$ cat src/rtl/noc_arb_cmd_pkg.sv
// Shared definitions for the arbiter command driver: command codes, port
// indices, FSM state encoding and a port one-hot helper.
package noc_arb_cmd_pkg;

    localparam int NPORT = 5;

    localparam logic [2:0] PORT_L = 3'd0;
    localparam logic [2:0] PORT_N = 3'd1;
    localparam logic [2:0] PORT_E = 3'd2;
    localparam logic [2:0] PORT_W = 3'd3;
    localparam logic [2:0] PORT_S = 3'd4;

    localparam logic [5:0] NOREQ1 = 6'd1;
    localparam logic [5:0] REQFL  = 6'd2,  REQFN  = 6'd3,  REQFE  = 6'd4,  REQFW  = 6'd5,  REQFS  = 6'd6;
    localparam logic [5:0] NOREQ7 = 6'd7;
    localparam logic [5:0] REQFLN = 6'd8,  REQFLE = 6'd9,  REQFLW = 6'd10, REQFLS = 6'd11, REQFLL = 6'd12;
    localparam logic [5:0] REQFNE = 6'd13, REQFNW = 6'd14, REQFNS = 6'd15, REQFNL = 6'd16, REQFNN = 6'd17;
    localparam logic [5:0] REQFEW = 6'd18, REQFES = 6'd19, REQFEL = 6'd20, REQFEN = 6'd21, REQFEE = 6'd22;
    localparam logic [5:0] REQFWS = 6'd23, REQFWL = 6'd24, REQFWN = 6'd25, REQFWE = 6'd26, REQFWW = 6'd27;
    localparam logic [5:0] REQFSL = 6'd28, REQFSN = 6'd29, REQFSE = 6'd30, REQFSW = 6'd31, REQFSS = 6'd32;

    typedef enum logic [1:0] {
        ST_IDLE,
        ST_REQ,
        ST_GAP,
        ST_DONE
    } state_e;

    function automatic logic [4:0] port_onehot(input logic [2:0] p);
        return 5'b00001 << p;
    endfunction

endpackage

$ cat src/rtl/arb_cmd_decode.sv
// Combinational decode of a request-scenario command into a legality flag,
// the number of requests and the two port indices.
module arb_cmd_decode
    import noc_arb_cmd_pkg::*;
(
    input  logic [5:0] cmd_i,
    output logic       valid_o,
    output logic [1:0] nreq_o,
    output logic [2:0] first_o,
    output logic [2:0] second_o
);

    logic [5:0] k;
    logic [5:0] sum;

    always_comb begin
        valid_o  = 1'b0;
        nreq_o   = 2'd0;
        first_o  = PORT_L;
        second_o = PORT_L;
        k        = cmd_i - REQFLN;
        // pair codes: first = k/5, second = first + 1 + k%5 wrapped to 0..4
        sum      = (k / 6'd5) + (k % 6'd5) + 6'd1;
        if (cmd_i == NOREQ1 || cmd_i == NOREQ7) begin
            valid_o = 1'b1;
        end else if (cmd_i >= REQFL && cmd_i <= REQFS) begin
            valid_o = 1'b1;
            nreq_o  = 2'd1;
            first_o = 3'(cmd_i - REQFL);
        end else if (cmd_i >= REQFLN && cmd_i <= REQFSS) begin
            valid_o  = 1'b1;
            nreq_o   = 2'd2;
            first_o  = 3'(k / 6'd5);
            second_o = (sum >= 6'd5) ? 3'(sum - 6'd5) : 3'(sum);
        end
    end

endmodule

$ cat src/rtl/arb_cmd_driver.sv
// Executes one request-scenario command against the round-robin arbiter:
// drives req lines, logs grants, and pulses done on completion or abort.
//   state   | meaning
//   IDLE    | cmd_ready high, waiting for a command
//   REQ     | requests driven, waiting for grants (timeout armed)
//   GAP     | one cycle with requests low before a same-port re-request
//   DONE    | done/err pulse, back to IDLE
module arb_cmd_driver
    import noc_arb_cmd_pkg::*;
#(
    parameter int TIMEOUT = 16
) (
    input  logic       clk,
    input  logic       rst,
    input  logic [5:0] cmd,
    input  logic       cmd_valid,
    output logic       cmd_ready,
    output logic [4:0] arb_req,
    input  logic [4:0] arb_gnt,
    output logic       done,
    output logic       err,
    output logic [2:0] gnt_first,
    output logic [2:0] gnt_second,
    output logic [1:0] gnt_cnt
);

    localparam int TW = $clog2(TIMEOUT + 1);
    localparam logic [TW-1:0] TMR_LOAD = TW'(TIMEOUT - 1);

    state_e          state_q, state_d;
    logic [4:0]      req_q, req_d;
    logic            done_q, done_d;
    logic            err_q, err_d;
    logic [2:0]      first_q, first_d;
    logic [2:0]      second_q, second_d;
    logic [1:0]      cnt_q, cnt_d;
    logic [TW-1:0]   tmr_q, tmr_d;
    logic            same_q, same_d;
    logic [2:0]      port_q, port_d;

    logic            dec_valid;
    logic [1:0]      dec_nreq;
    logic [2:0]      dec_first;
    logic [2:0]      dec_second;
    logic [4:0]      eff_gnt;
    logic            gnt_hit;
    logic [2:0]      gnt_idx;

    arb_cmd_decode u_decode (
        .cmd_i    (cmd),
        .valid_o  (dec_valid),
        .nreq_o   (dec_nreq),
        .first_o  (dec_first),
        .second_o (dec_second)
    );

    assign eff_gnt = arb_gnt & req_q;

    always_comb begin
        gnt_hit = |eff_gnt;
        gnt_idx = 3'd0;
        for (int i = NPORT - 1; i >= 0; i--) begin
            if (eff_gnt[i]) gnt_idx = 3'(i);
        end
    end

    always_comb begin
        state_d  = state_q;
        req_d    = req_q;
        err_d    = err_q;
        first_d  = first_q;
        second_d = second_q;
        cnt_d    = cnt_q;
        tmr_d    = tmr_q;
        same_d   = same_q;
        port_d   = port_q;
        case (state_q)
            ST_IDLE: begin
                if (cmd_valid) begin
                    err_d    = 1'b0;
                    first_d  = 3'd0;
                    second_d = 3'd0;
                    cnt_d    = 2'd0;
                    tmr_d    = TMR_LOAD;
                    if (!dec_valid) begin
                        err_d   = 1'b1;
                        state_d = ST_DONE;
                    end else if (dec_nreq == 2'd0) begin
                        state_d = ST_DONE;
                    end else begin
                        state_d = ST_REQ;
                        same_d  = (dec_nreq == 2'd2) && (dec_second == dec_first);
                        port_d  = dec_first;
                        req_d   = port_onehot(dec_first);
                        if (dec_nreq == 2'd2 && dec_second != dec_first)
                            req_d = req_d | port_onehot(dec_second);
                    end
                end
            end
            ST_REQ: begin
                if (gnt_hit) begin
                    req_d = req_q & ~port_onehot(gnt_idx);
                    if (cnt_q == 2'd0) first_d = gnt_idx;
                    else               second_d = gnt_idx;
                    cnt_d = cnt_q + 2'd1;
                    tmr_d = TMR_LOAD;
                    if (req_d == 5'd0) state_d = same_q ? ST_GAP : ST_DONE;
                end else if (tmr_q == '0) begin
                    err_d   = 1'b1;
                    req_d   = 5'd0;
                    same_d  = 1'b0;
                    state_d = ST_DONE;
                end else begin
                    tmr_d = tmr_q - 1'b1;
                end
            end
            ST_GAP: begin
                req_d   = port_onehot(port_q);
                same_d  = 1'b0;
                tmr_d   = TMR_LOAD;
                state_d = ST_REQ;
            end
            default: begin
                state_d = ST_IDLE;
            end
        endcase
        done_d = (state_d == ST_DONE);
    end

    always_ff @(posedge clk or negedge rst) begin
        if (!rst) begin
            state_q  <= ST_IDLE;
            req_q    <= 5'd0;
            done_q   <= 1'b0;
            err_q    <= 1'b0;
            first_q  <= 3'd0;
            second_q <= 3'd0;
            cnt_q    <= 2'd0;
            tmr_q    <= '0;
            same_q   <= 1'b0;
            port_q   <= 3'd0;
        end else begin
            state_q  <= state_d;
            req_q    <= req_d;
            done_q   <= done_d;
            err_q    <= err_d;
            first_q  <= first_d;
            second_q <= second_d;
            cnt_q    <= cnt_d;
            tmr_q    <= tmr_d;
            same_q   <= same_d;
            port_q   <= port_d;
        end
    end

    assign cmd_ready  = (state_q == ST_IDLE);
    assign arb_req    = req_q;
    assign done       = done_q;
    assign err        = err_q;
    assign gnt_first  = first_q;
    assign gnt_second = second_q;
    assign gnt_cnt    = cnt_q;

endmodule

$ cat config.mk
export PLATFORM = ihp-sg13g2
export DESIGN_NAME = arb_cmd_driver
export DESIGN_NICKNAME = d
export VERILOG_FILES = /design/src/rtl/noc_arb_cmd_pkg.sv /design/src/rtl/arb_cmd_decode.sv /design/src/rtl/arb_cmd_driver.sv
export SDC_FILE = /design/constraint.sdc
export NUM_CORES = 1
export LEC_CHECK = 0
export BUFFER_PORTS_ARGS = -buffer_cell sg13g2_buf_2
export CORE_UTILIZATION = 52
export DETAILED_ROUTE_END_ITERATION = 8
export PLACE_DENSITY = 0.78
export SYNTH_ARGS = -nofsm -noshare
export SYNTH_HDL_FRONTEND = slang
export SYNTH_SLANG_ARGS = --single-unit
$ cat constraint.sdc
create_clock -name clk -period 1.5 [get_ports clk]
set_clock_uncertainty 0.05 [all_clocks]
set_input_delay 0.3 -clock clk [delete_from_list [all_inputs] [get_ports clk]]
set_output_delay 0.3 -clock clk [all_outputs]
set_load 0.01 [all_outputs]
* Yosys cells after proc, flatten, opt, wreduce, memory -nomap -nowiden
Index checks and enable logic that the tools add are counted.
Cells by class: bitwise operators 5, muxes and demuxes 58, eq/ne operators 18, shift operators 4, divide/modulo/power cells 2, order comparisons 5, add/subtract/negate cells 7, reductions and logical operators 21
Operator list (number):
- $mux W3 | 17
- $mux W5 | 9
- $pmux W5 S3 | 2
- $mux W2 | 11
- $shl A1 B3 Y5 const A | 4
- $reduce_and A4 Y1 | 4
- $ne A2 B2 Y1 const B | 7
- $mux W1 | 13
- $pmux W3 S2 | 2
- $and A5 B5 Y5 | 2
- $logic_not A5 Y1 | 2
- $add A6 B1 Y6 const B | 1
- $add A6 B6 Y6 | 1
- $div A6 B3 Y6 const B | 1
- $eq A2 B2 Y1 const B | 3
- $eq A6 B1 Y1 const B | 1
- $eq A6 B3 Y1 const B | 1
- $ge A6 B2 Y1 const B | 1
- $ge A6 B3 Y1 const B | 1
- $ge A6 B4 Y1 const B | 1
- $le A6 B3 Y1 const B | 1
- $le A6 B6 Y1 const B | 1
- $logic_not A2 Y1 | 3
- $mod A6 B3 Y6 const B | 1
- 25 further kinds | 30
Storage, ports and cells: input port bits 14, bits in registers 26, word-level logic and storage cells 130, output and inout bits 16

* Logic depth before layout (Yosys ltp)
Gate-level depths: netlist (run 1).
word-level depth 16, mapped depth 8, gate-level depth less buffers 6

* Hierarchy
From an unflattened synthesis (run 1), not the netlist that was laid out.
Unflattened totals: cell total of the unflattened synthesis 267, area, all modules 3681.2 µm²
Modules (own cells, without submodules):
- arb_cmd_driver | seq. area each 1273.7 µm², instances 1, area an instance 3078.8 µm², cells each 207
- arb_cmd_decode | seq. area each 0.0 µm², instances 1, area an instance 602.4 µm², cells each 60

* Worst setup path before layout (run 1)
No wires, ideal clock.
kind input to register, from input port arb_gnt[0], to register same_q, buffers on the path 2, arrival time 1157 ps, setup time 122 ps, stages 8, required time 1328 ps, slack 171 ps, cell sequence a22oi_1 > buf_4 > nand3_1 > buf_4 > nor4_2 > a21oi_1 > o21ai_1 > mux2_1
On the way: longest elaborated chain between the ends 4
Ends and longest elaborated chain:
- from (decl) | RTL line arb_cmd_driver.sv:19 | input logic [4:0] arb_gnt,
- $and A5 B5 Y5 | RTL line arb_cmd_driver.sv:57 | assign eff_gnt = arb_gnt & req_q;
- $reduce_or A5 Y1 | RTL line arb_cmd_driver.sv:60 | gnt_hit = |eff_gnt;
- $ne A2 B2 Y1 (no source line)
- $reduce_and A6 Y1 (no source line)
- to (signal assigned) | RTL line arb_cmd_driver.sv:151 | same_q <= same_d;
- to (decl) | RTL line arb_cmd_driver.sv:38 | logic same_q, same_d;
Every way passes these cells. A chain may end at the register's enable or synchronous reset.

* Worst setup path in the final report (run 1)
from register req_q[4], in the netlist arb_req[4], to register first_q[0], in the netlist gnt_first[0]
On the way: longest elaborated chain between the ends 4
Ends and longest elaborated chain:
- from (decl) | RTL line arb_cmd_driver.sv:31 | logic [4:0] req_q, req_d;
- from (signal assigned) | RTL line arb_cmd_driver.sv:144 | req_q <= req_d;
- $and A5 B5 Y5 | RTL line arb_cmd_driver.sv:57
- $reduce_or A5 Y1 | RTL line arb_cmd_driver.sv:60
- $ne A2 B2 Y1 (no source line)
- $reduce_and A4 Y1 (no source line)
- to (signal assigned) | RTL line arb_cmd_driver.sv:147 | first_q <= first_d;
- to (decl) | RTL line arb_cmd_driver.sv:34 | logic [2:0] first_q, first_d;
Every way passes these cells.

==> qor.yml, run 1 <==
layout:
  mostFrequentLayoutCells: "o21ai_1 (33), buf_2 (32), nor2_1 (30)"
  register_area_sq_um: 1270
  drive_above_1_share_pct: 14.5
  final_common_cell: "o21ai_1"
  multi_input_area_sq_um: 2090
  nets: 338
  finish.utilization_pct: 62.3
  fillers: 370
  syn_to_final_growth_pct: 12.5
  fin_cells: 324
  antenna_cells: 0
  fin_area_sq_um: 4110
routing:
  finalWirelength_mm: 7.06
  drt_first_pass_iters: 4
  wl_metal2_mm: 3.52
  route.vias.total: 2046
  drt_iter0_drc: 126
  drc: 0
  vias_per_cell: 6.31
  route.metal4.wl_um: 250
  wl_metal3_mm: 3.28
  wl_per_cell_um: 21.8
  ant_nets: 0
placement:
  place.gp.congestion: 0.483
  place_ws_ns: -0.00461
  io_buffers: 29
  dpl_cell_area_sq_um: 4010
  dp.cells: 316
  hpwlAfterDp_mm: 5.68
global_routing:
  grt_max_degree: 9
  grt_pass1_vias: 2029
  antenna_found_initial: 0
  grt_remaining_overflow: 0
  grt_first_pass_wirelength_mm: 11.5
  grt_use_total_pct: 6.95
clock_tree:
  ctsRootBufferMaster: "buf_4"
  post_cts_resized: 0
  clock_latency_ns: 0.20
  clock_sinks: 26
  cts_tree: "built"
  path_clk_slew_ns: 0.05
  postCtsSetupBuffers: 0
  cts_max_path_buffers: 2
  cts.hold.buffers_added: 0
  cts_buffers: 5
  cts_max_level: 2
setup_path:
  rr_startpoint: "arb_req[4]"
  regToRegEndpoint: "gnt_first[0]"
  criticalPathCategory: "flop to flop"
  crit_slowest_cell: "dfrbpq_1"
  critPathArrivalTime_ns: 1.44
  slowest_delay_ns: 0.26
  path_max_fanout: 6
  r2r_slack_ns: 0.09
  crit_path_frequent_cell: "nand3_1"
  start_kind: "flop"
  cp-end-kind: "flop"
  path_cells: "nand2_1 > nand3_1 > buf_4 > buf_1 > nand3_1 > a21oi_1 > mux2_1"
  rr_worst_depth: 7
  required_ns: 1.53
hold_path:
  hold_class: "flop to flop"
  hold-path-endpoint: "tmr_q[4]"
  hold_depth: 2
  min_from: "tmr_q[4]"
floorplanning:
  core_region_area_sq_um: 6590
  chipWidth_um: 119
  initial_utilization_pct: 55.4
  taps: 0
  die_h_um: 119
  num_rows: 21
  die-area_sq_um: 14100
  io_pins: 30
synthesis:
  syn_nets: 284
  netlist_area_sq_um: 3650
  post_synth_num_cell_types: 32
  yosysWarnings: 1
  ys_seq_area_share_pct: 34.9
  syn_avg_cell_area_sq_um: 13.5
  postSynthCellCount: 270
  synth_seq_cells: 26
timing:
  period_minus_slack_ns: 1.41
  maxSlewViolCount: 0
  rsz0062_at_grt: "no"
  max_freq_mhz: 708
  setup_viol: 0
  finalCritPeriodShare_pct: 94.2
  drv_fanout: 0
  tightest_slew_ns: 0.272
  maxSlewHeadroom_pct: 89.1
  finalHoldViolCount: 0
  fin_setup_tns_ns: 0
  finalWorstSetupSlack_ns: 0.0875
power:
  peakVddDrop_mv: 4.50
  power_frac_seq_pct: 48.4
  power.internal_uw: 1960
  power_leakage_uw: 0.173
  p_switching_uw: 974
  switching_share_pct: 33.2
  pwr-share-clk_pct: 9.3
  p_comb_share_pct: 42.3
  powerDensity_nw_per_um2: 715
job:
  cap_violations: 0
run_status:
  outcome: "finished clean"
==> routing by layer <==
metal | up-vias | global-route usage, % | share of wire, %
Metal1 | 1078 | - | -
Metal2 | 923 | 16.6 | 50
Metal3 | 45 | 11.5 | 47
Metal4 | 0 | 0.270 | 3.5
Metal5 | - | 0 | 0
==> flip-flops by register name, indices dropped and copies added, names as in the netlist <==
signal / cells
same_q: 1
arb_req: 5
state_q: 2
gnt_cnt: 2
port_q: 3
done: 1
err: 1
gnt_first: 3
tmr_q: 5
gnt_second: 3
==> layout make-up <==
type,instances,area share (%)
multi-input combinational,209,50.9
inverter,19,2.52
clock inverter,2,0.265
timing repair buffer,63,13.5
sequential,26,31.0
clock buffer,5,1.77
==> power by group through the flow <==
stage | combinational [uW] | clock [uW] | sequential (uW)
2_1_floorplan | 894 | 0 | 1420
5_1_grt | 1360 | 307 | 1440
6_report | 1240 | 272 | 1420
3_3_place_gp | 1180 | 0 | 1430
4_1_cts | 1220 | 280 | 1420
3_5_place_dp | 1210 | 0 | 1430
==> critical path, delay by kind of cell (launching register included) <==
kind                   cells  cell delay, ns
buffers and inverters      2            0.24
multiplexers               1            0.20
AO/OA/AOI/OAI              1            0.20
AND/OR/NAND/NOR            3            0.33
flip-flops                 1            0.26
==> stage by stage <==
stage | total power, uW | hold WS (ns)
final | 2930 | 0.251
after detailed placement | 2640 | 0.242
after CTS | 2920 | 0.259
after floorplan | 2310 | 0.216
after global routing | 3120 | 0.266
after global placement | 2610 | 0.241
==> logic make-up (layout without fill, tap and decap cells) <==
| family | Yosys count | in the layout | share of synthesized area, % |
|---|---|---|---|
| simple gates | 117 | 117 | 28.4 |
| buf+inv | 35 | 89 | 7.81 |
| flops | 26 | 26 | 34.9 |
| xor+xnor | 3 | 3 | 1.19 |
| compound gates | 73 | 73 | 19.6 |
| mux | 16 | 16 | 8.01 |
==> worst max-delay path by stage <==
stage                          start  cells after the start            end
final                     arb_req[4]                      7   gnt_first[0]
after global routing      arb_req[4]                      8  gnt_second[1]
after CTS                 arb_req[4]                      6   gnt_first[2]
after detailed placement  arb_gnt[2]                      8       tmr_q[2]
after global placement    arb_gnt[2]                      8       tmr_q[2]
after floorplan           arb_gnt[0]                      8         same_q
==> cells in the mapped netlist <==
cell type | n | area share, %
a21o_1 | 2 | 0.70
a21oi_1 | 20 | 5.0
a221oi_1 | 4 | 1.6
a22oi_1 | 14 | 4.2
and2_1 | 7 | 1.7
and3_1 | 1 | 0.35
and4_1 | 1 | 0.40
buf_1 | 6 | 1.2
buf_2 | 3 | 0.75
buf_4 | 6 | 2.4
buf_8 | 1 | 0.65
dfrbpq_1 | 26 | 35
inv_1 | 19 | 2.8
mux2_1 | 15 | 7.5
mux2_2 | 1 | 0.55
nand2_1 | 20 | 4.0
nand2_2 | 1 | 0.30
nand2b_1 | 7 | 1.7
nand3_1 | 14 | 3.5
nand3b_1 | 4 | 1.4
nand4_1 | 4 | 1.2
nor2_1 | 30 | 6.0
nor2b_1 | 7 | 1.7
nor3_1 | 12 | 3.0
nor4_1 | 2 | 0.60
nor4_2 | 1 | 0.60
o21ai_1 | 33 | 8.2
or2_1 | 2 | 0.50
or2_2 | 1 | 0.30
or3_2 | 3 | 1.2
xnor2_1 | 1 | 0.40
xor2_1 | 2 | 0.80
Power figures use the tool's default switching activity.
==> inputs of run 2 (changes only) <==
ABC_AREA = 1   (was not set)
CORE_UTILIZATION = 58   (was 52)
PLACE_DENSITY = 0.86   (was 0.78)
==> run 2 against run 1 <==
Compared with the run above:
- the flow now finishes with violations (setup timing)
- count of clock-buffer cells in the layout stayed put
- sequential share of layout area is 5.0 points lower
- worst setup slack worse by 1.4 ns
- routed wire length is 76% higher
- clock power is 9.2% higher
- maximum frequency is 50% lower
- power is 18% higher
- cell area is 19% higher
==> qor.yml, run 2 <==
run_status:
  outcome: "finished, violations left"
  violations: "setup timing"
synthesis:
  yosys.area.top_type: "dfrbpq_1"
  post_synth_num_cell_types: 26
  netlist_top_cells_count: "nand2_1 (47), inv_1 (42), nor2_1 (35)"
  post-synth-top-count-cell: "nand2_1"
  yosys_most_used_dff: "dfrbpq_1"
  synth_seq_cells: 26
  synth_area_leaders: "dfrbpq_1 (38%), nand2_1 (10%), nor2_1 (7.5%)"
  yosysWarnings: 1
  syn_nets: 288
  syn_avg_cell_area_sq_um: 12.3
  synth_top_area_share_pct: 37.7
  postSynthCellCount: 274
  ys_seq_area_share_pct: 37.7
  netlist_area_sq_um: 3380
timing:
  max_freq_mhz: 352
  finalHoldViolCount: 0
  drv_fanout: 0
  finalWorstSetupSlack_ns: -1.34
  maxSlewViolCount: 0
  finalCritPeriodShare_pct: 189
  tightest_slew_ns: 0.269
  maxSlewHeadroom_pct: 89.3
  period_minus_slack_ns: 2.84
  rsz0062_at_grt: "yes"
  setup_viol: 9
setup_path:
  critPathArrivalTime_ns: 2.87
  r2r_slack_ns: -0.21
  path_cells: "buf_16 > inv_1 > nor2_1 > a21oi_2 > inv_1 > nand2_1 > nand2_2 > inv_2 > a21oi_2 > nand3_1 > o21ai_1 > buf_2 > nand2b_2 > nand3_1 > inv_1 > nand3_1 > nand3_1 > nand3_1 > nand2_2 > nand3_1 > xnor2_1 > buf_1 > nand4_1 > o21ai_1"
  cp-end-kind: "flop"
  rr_startpoint: "tmr_q[0]"
  regToRegEndpoint: "arb_req[4]"
  start_kind: "primary input"
  cpLargestDelayFamily: "simple AND/OR/NAND/NOR gates"
  crit_slowest_cell: "nand3_1"
  rr_worst_depth: 12
  crit_path_frequent_cell: "nand3_1"
  path_max_fanout: 4
  required_ns: 1.53
  criticalPathCategory: "primary input to flop"
  crit_buf_inv: 7
  slowest_delay_ns: 0.20
floorplanning:
  die_h_um: 111
  die-area_sq_um: 12400
  taps: 0
  initial_utilization_pct: 62.1
  num_rows: 19
  io_pins: 30
  core_region_area_sq_um: 5450
  chipWidth_um: 111
routing:
  drt_iter0_drc: 385
  route.vias.total: 2958
  wl_per_cell_um: 28.5
  drt_first_pass_iters: 5
  finalWirelength_mm: 12.4
  ant_nets: 0
  drc: 0
  vias_per_cell: 6.80
power:
  power_leakage_uw: 0.0798
  powerDensity_nw_per_um2: 705
  power_uw: 3460
  peakVddDrop_mv: 4.63
clock_tree:
  cts.hold.buffers_added: 0
  cts_buffers: 5
  cts_max_level: 2
  cts_max_path_buffers: 2
  cts_tree: "built"
  ctsRootBufferMaster: "buf_4"
  path_clk_slew_ns: 0.06
  clock_sinks: 26
  clock_latency_ns: 0.21
hold_path:
  min_from: "tmr_q[1]"
  hold_class: "flop to flop"
  hold_depth: 2
  hold-path-endpoint: "tmr_q[1]"
placement:
  dpl_cell_area_sq_um: 4310
  place.gp.congestion: 0.488
  hpwlAfterDp_mm: 6.04
  io_buffers: 29
  place_ws_ns: -1.11
global_routing:
  grt_use_total_pct: 13.2
  grt_first_pass_wirelength_mm: 17.7
  grt_remaining_overflow: 0
  grt_pass1_vias: 2658
  grt_max_degree: 9
  antenna_found_initial: 0
layout:
  fin_area_sq_um: 4900
  fillers: 153
  final_common_cell: "buf_1"
  drive_above_1_share_pct: 22.1
  mostFrequentLayoutCells: "buf_1 (113), inv_1 (39), buf_2 (36)"
  antenna_cells: 0
  nets: 449
  syn_to_final_growth_pct: 45.0
job:
  cap_violations: 0
-- run 2: changes by cell type in the layout (fill, tap and decap cells not counted), moves of 9 or more --
cell     before  now
nor3_1       12    3
nand2_1      20   35
mux2_1       15    6
buf_1        28  113
nand2_2       1   22
inv_1        21   39
o21ai_1      33   16
-- run 2: what timing repair did --
item                                   CTS  global route
setup endpoints to repair                7            21
setup buffers                           50            18
pin swaps                               24            26
resized for setup                       19            24
endpoints found under the hold margin    0             0
-- run 2: tightest hold or removal path: stages (launching register included) --
cell and delay (ns):
dfrbpq_1 0.20, inv_1 0.04, o21ai_1 0.05
-- run 2: worst max path at each step --
stage / startpoint / endpoint / slack (ns) / depth (start not counted)
after floorplan: cmd[3] / arb_req[0] / -0.78 / 23
after global placement: cmd[4] / arb_req[0] / -0.93 / 22
after detailed placement: cmd[4] / same_q / -1.11 / 25
after CTS: cmd[4] / same_q / -0.84 / 23
after global routing: cmd[3] / same_q / -1.44 / 26
final: cmd[3] / same_q / -1.34 / 24
-- run 2: cell families (layout without fill, tap and decap cells) --
kind of cell / Yosys count / count (layout) / synth area share, %
buffers and inverters: 45 / 206 / 7.41
DFF: 26 / 26 / 37.7
muxes: 6 / 6 / 3.22
AOI/OAI and AO/OA: 52 / 52 / 15.6
and+or+nand+nor: 143 / 143 / 35.2
xor gates and xnor gates: 2 / 2 / 0.859
-- run 2: routing by layer --
| layer | vias to the layer above | wire (um) | share of wire, % | global-route usage [%] |
|---|---|---|---|---|
| Metal5 | - | 93 | 0.75 | 0.0594 |
| Metal2 | 1252 | 5020 | 40 | 35.7 |
| Metal1 | 1248 | - | - | - |
| Metal4 | 31 | 3170 | 26 | 6.61 |
| Metal3 | 427 | 4140 | 33 | 14.3 |
-- run 2: report_power, final --
part / total, uW / switching [uW] / internal, uW
clock: 297 / 169 / 128
sequential: 1420 / 126 / 1300
combinational: 1740 / 1040 / 701
total: 3460 / 1330 / 2130
-- run 2: area by class of cell --
| cell class | instances | area, sq um | share of cell area [%] |
|---|---|---|---|
| Timing Repair Buffer | 154 | 1310 | 26.7 |
| Clock inverter | 2 | 10.9 | 0.222 |
| Inverter | 45 | 259 | 5.29 |
| Multi-Input combinational cell | 203 | 1980 | 40.3 |
| Clock buffer | 5 | 72.6 | 1.48 |
| Sequential cell | 26 | 1280 | 26.0 |
-- run 2: stage by stage --
stage	hold WS, ns	utilization [%]	TNS [ns]	std cells
2_1_floorplan	0.207	-	-3.91	274
3_3_place_gp	0.218	79.1	-5.60	392
3_5_place_dp	0.223	79.1	-6.65	392
4_1_cts	0.236	88.3	-6.01	440
5_1_grt	0.288	90.0	-9.76	435
6_report	0.270	90.0	-8.55	435
==> inputs of run 3 (changes only) <==
--- a/config.mk
+++ b/config.mk
@@ -11,3 +11,4 @@
 export DETAILED_ROUTE_END_ITERATION = 8
-export PLACE_DENSITY = 0.86
+export PLACE_DENSITY = 0.83
+export RECOVER_POWER = 25
 export SYNTH_ARGS = -nofsm -noshare
==> constraint.sdc (replaced) <==
create_clock -name clk -period 1.5 [get_ports clk]
set_clock_uncertainty 0.05 [all_clocks]
set_input_delay 0.075 -clock clk [delete_from_list [all_inputs] [get_ports clk]]
set_output_delay 0.075 -clock clk [all_outputs]
set_load 0.01 [all_outputs]
==> run 3 against run 2 <==
Compared with the run above:
- the run still ends with setup timing unresolved
- cell area shrank 2.7%
- final cell count fell by 3.2%
- combinational power decreased by 10%
- power is 6.0% lower
- critical path depth increased by 3
- non-clock buffer count shrank 14
- utilization decreased by 2.4 points
- count of clock-buffer cells in the layout unchanged
- critical path type unchanged
==> qor.yml, run 3 (same netlist as run 2, synthesis figures left out) <==
run_status:
  outcome: "finished, violations left"
  violations: "setup timing"
layout:
  syn_to_final_growth_pct: 41.1
  fin_cells: 421
  drive_above_1_share_pct: 22.6
  final_common_cell: "buf_1"
  antenna_cells: 0
  mostFrequentLayoutCells: "buf_1 (99), inv_1 (41), buf_2 (38)"
  nets: 435
  fin_area_sq_um: 4770
routing:
  drt_iter0_drc: 269
  finalWirelength_mm: 9.03
  ant_nets: 0
  drc: 0
  drt_first_pass_iters: 4
  vias_per_cell: 5.97
  route.vias.total: 2513
  wl_per_cell_um: 21.5
clock_tree:
  clock_latency_ns: 0.20
  clock_sinks: 26
  cts_tree: "built"
  cts_buffers: 5
  cts.hold.buffers_added: 0
  ctsRootBufferMaster: "buf_4"
  cts_max_level: 2
  cts_max_path_buffers: 2
  path_clk_slew_ns: 0.05
setup_path:
  required_ns: 1.54
  regToRegEndpoint: "arb_req[1]"
  crit_start: "cmd[3]"
  start_kind: "primary input"
  criticalPathCategory: "primary input to flop"
  path_max_fanout: 4
  critPathArrivalTime_ns: 2.37
  cp-end-kind: "flop"
  rr_worst_depth: 14
  critPathCapture: "arb_req[0]"
  r2r_slack_ns: -0.01
  rr_startpoint: "arb_req[2]"
timing:
  drv_fanout: 0
  setup_viol: 7
  finalHoldViolCount: 0
  tightest_slew_ns: 0.288
  finalCritPeriodShare_pct: 156
  period_minus_slack_ns: 2.34
  hold-worst-slack_ns: 0.143
  maxSlewHeadroom_pct: 88.5
  finalWorstSetupSlack_ns: -0.835
  rsz0062_at_grt: "yes"
  max_freq_mhz: 428
  maxSlewViolCount: 0
job:
  cap_violations: 0
placement:
  io_buffers: 29
  hpwlAfterDp_mm: 5.92
  dp.cells: 374
  place.gp.congestion: 0.493
  dpl_cell_area_sq_um: 4170
power:
  power_leakage_uw: 0.0806
  peakVddDrop_mv: 8.34
  powerDensity_nw_per_um2: 681
global_routing:
  antenna_found_initial: 0
  grt_max_degree: 9
  grt_first_pass_wirelength_mm: 13.3
  grt_use_total_pct: 9.40
  grt_pass1_vias: 2276
  grt_remaining_overflow: 0
floorplanning:
  die-area_sq_um: 12400
  core_region_area_sq_um: 5450
  num_rows: 19
  taps: 0
  initial_utilization_pct: 62.1
  die_h_um: 111
  chipWidth_um: 111
  io_pins: 30
hold_path:
  hold_class: "primary input to async pin"
run 3: layout make-up:
cell class	instances	area, sq um
sequential	26	1280
multi-input combinational	203	1980
timing repair buffer	140	1180
clock buffer	5	72.6
clock inverter	2	10.9
fill	195	677
inverter	45	256
run 3: layer usage:
layer   track usage, %  vias up  wire, um
Metal5               0        -         2
Metal4           0.700        2      1040
Metal3            13.8      185      3510
Metal2            24.6     1111      4480
Metal1               -     1215         -
run 3: critical path, stage by stage:
cell     delay (ns)
buf_16         0.06
nor2_2         0.07
xnor2_1        0.12
nand2_2        0.08
nand3_1        0.06
nand2_1        0.07
nand2_2        0.06
inv_2          0.04
a21oi_2        0.08
nand3_1        0.11
o21ai_1        0.14
buf_1          0.11
nor2b_2        0.04
nand2_2        0.03
nand2_2        0.06
nand3_1        0.07
nor2b_1        0.12
and2_2         0.13
nand3_1        0.17
nand2_2        0.08
nand3_1        0.14
xnor2_1        0.13
nand2_1        0.12
nand2_2        0.06
nand2_2        0.05
nand2_2        0.03
a21oi_2        0.05
run 3: how the worst min path moves through the flow:
stage / from / to / depth (start not counted)
floorplan: rst / arb_req[0] / 0
global placement: tmr_q[4] / tmr_q[4] / 1
detailed placement: tmr_q[4] / tmr_q[4] / 1
CTS: rst / err / 1
global route: rst / state_q[1] / 1
finish: rst / state_q[0] / 1
run 3: stage by stage:
| stage | setup WS (ns) | total power (uW) | util, % | TNS (ns) |
|---|---|---|---|---|
| after global placement | -0.749 | 2690 | 76.6 | -4.08 |
| after CTS | -0.572 | 3080 | 82.9 | -3.09 |
| after detailed placement | -0.815 | 2750 | 76.6 | -4.67 |
| final | -0.835 | 3250 | 87.6 | -4.48 |
| after global routing | -1.03 | 3470 | 87.6 | -6.06 |
| after floorplan | -0.553 | 2220 | - | -2.47 |
run 3: where the power goes:
group	internal (uW)	switching [uW]
Clock	127	155
Sequential	1300	109
Combinational	662	898
Total	2090	1160
run 3: repair_timing:
| action | 4_1_cts | 5_1_grt |
|---|---|---|
| pin swaps | 10 | 25 |
| setup endpoints to repair | 7 | 18 |
| hold endpoints to repair | 0 | 0 |
| resized for setup | 11 | 34 |
| setup buffers | 24 | 19 |
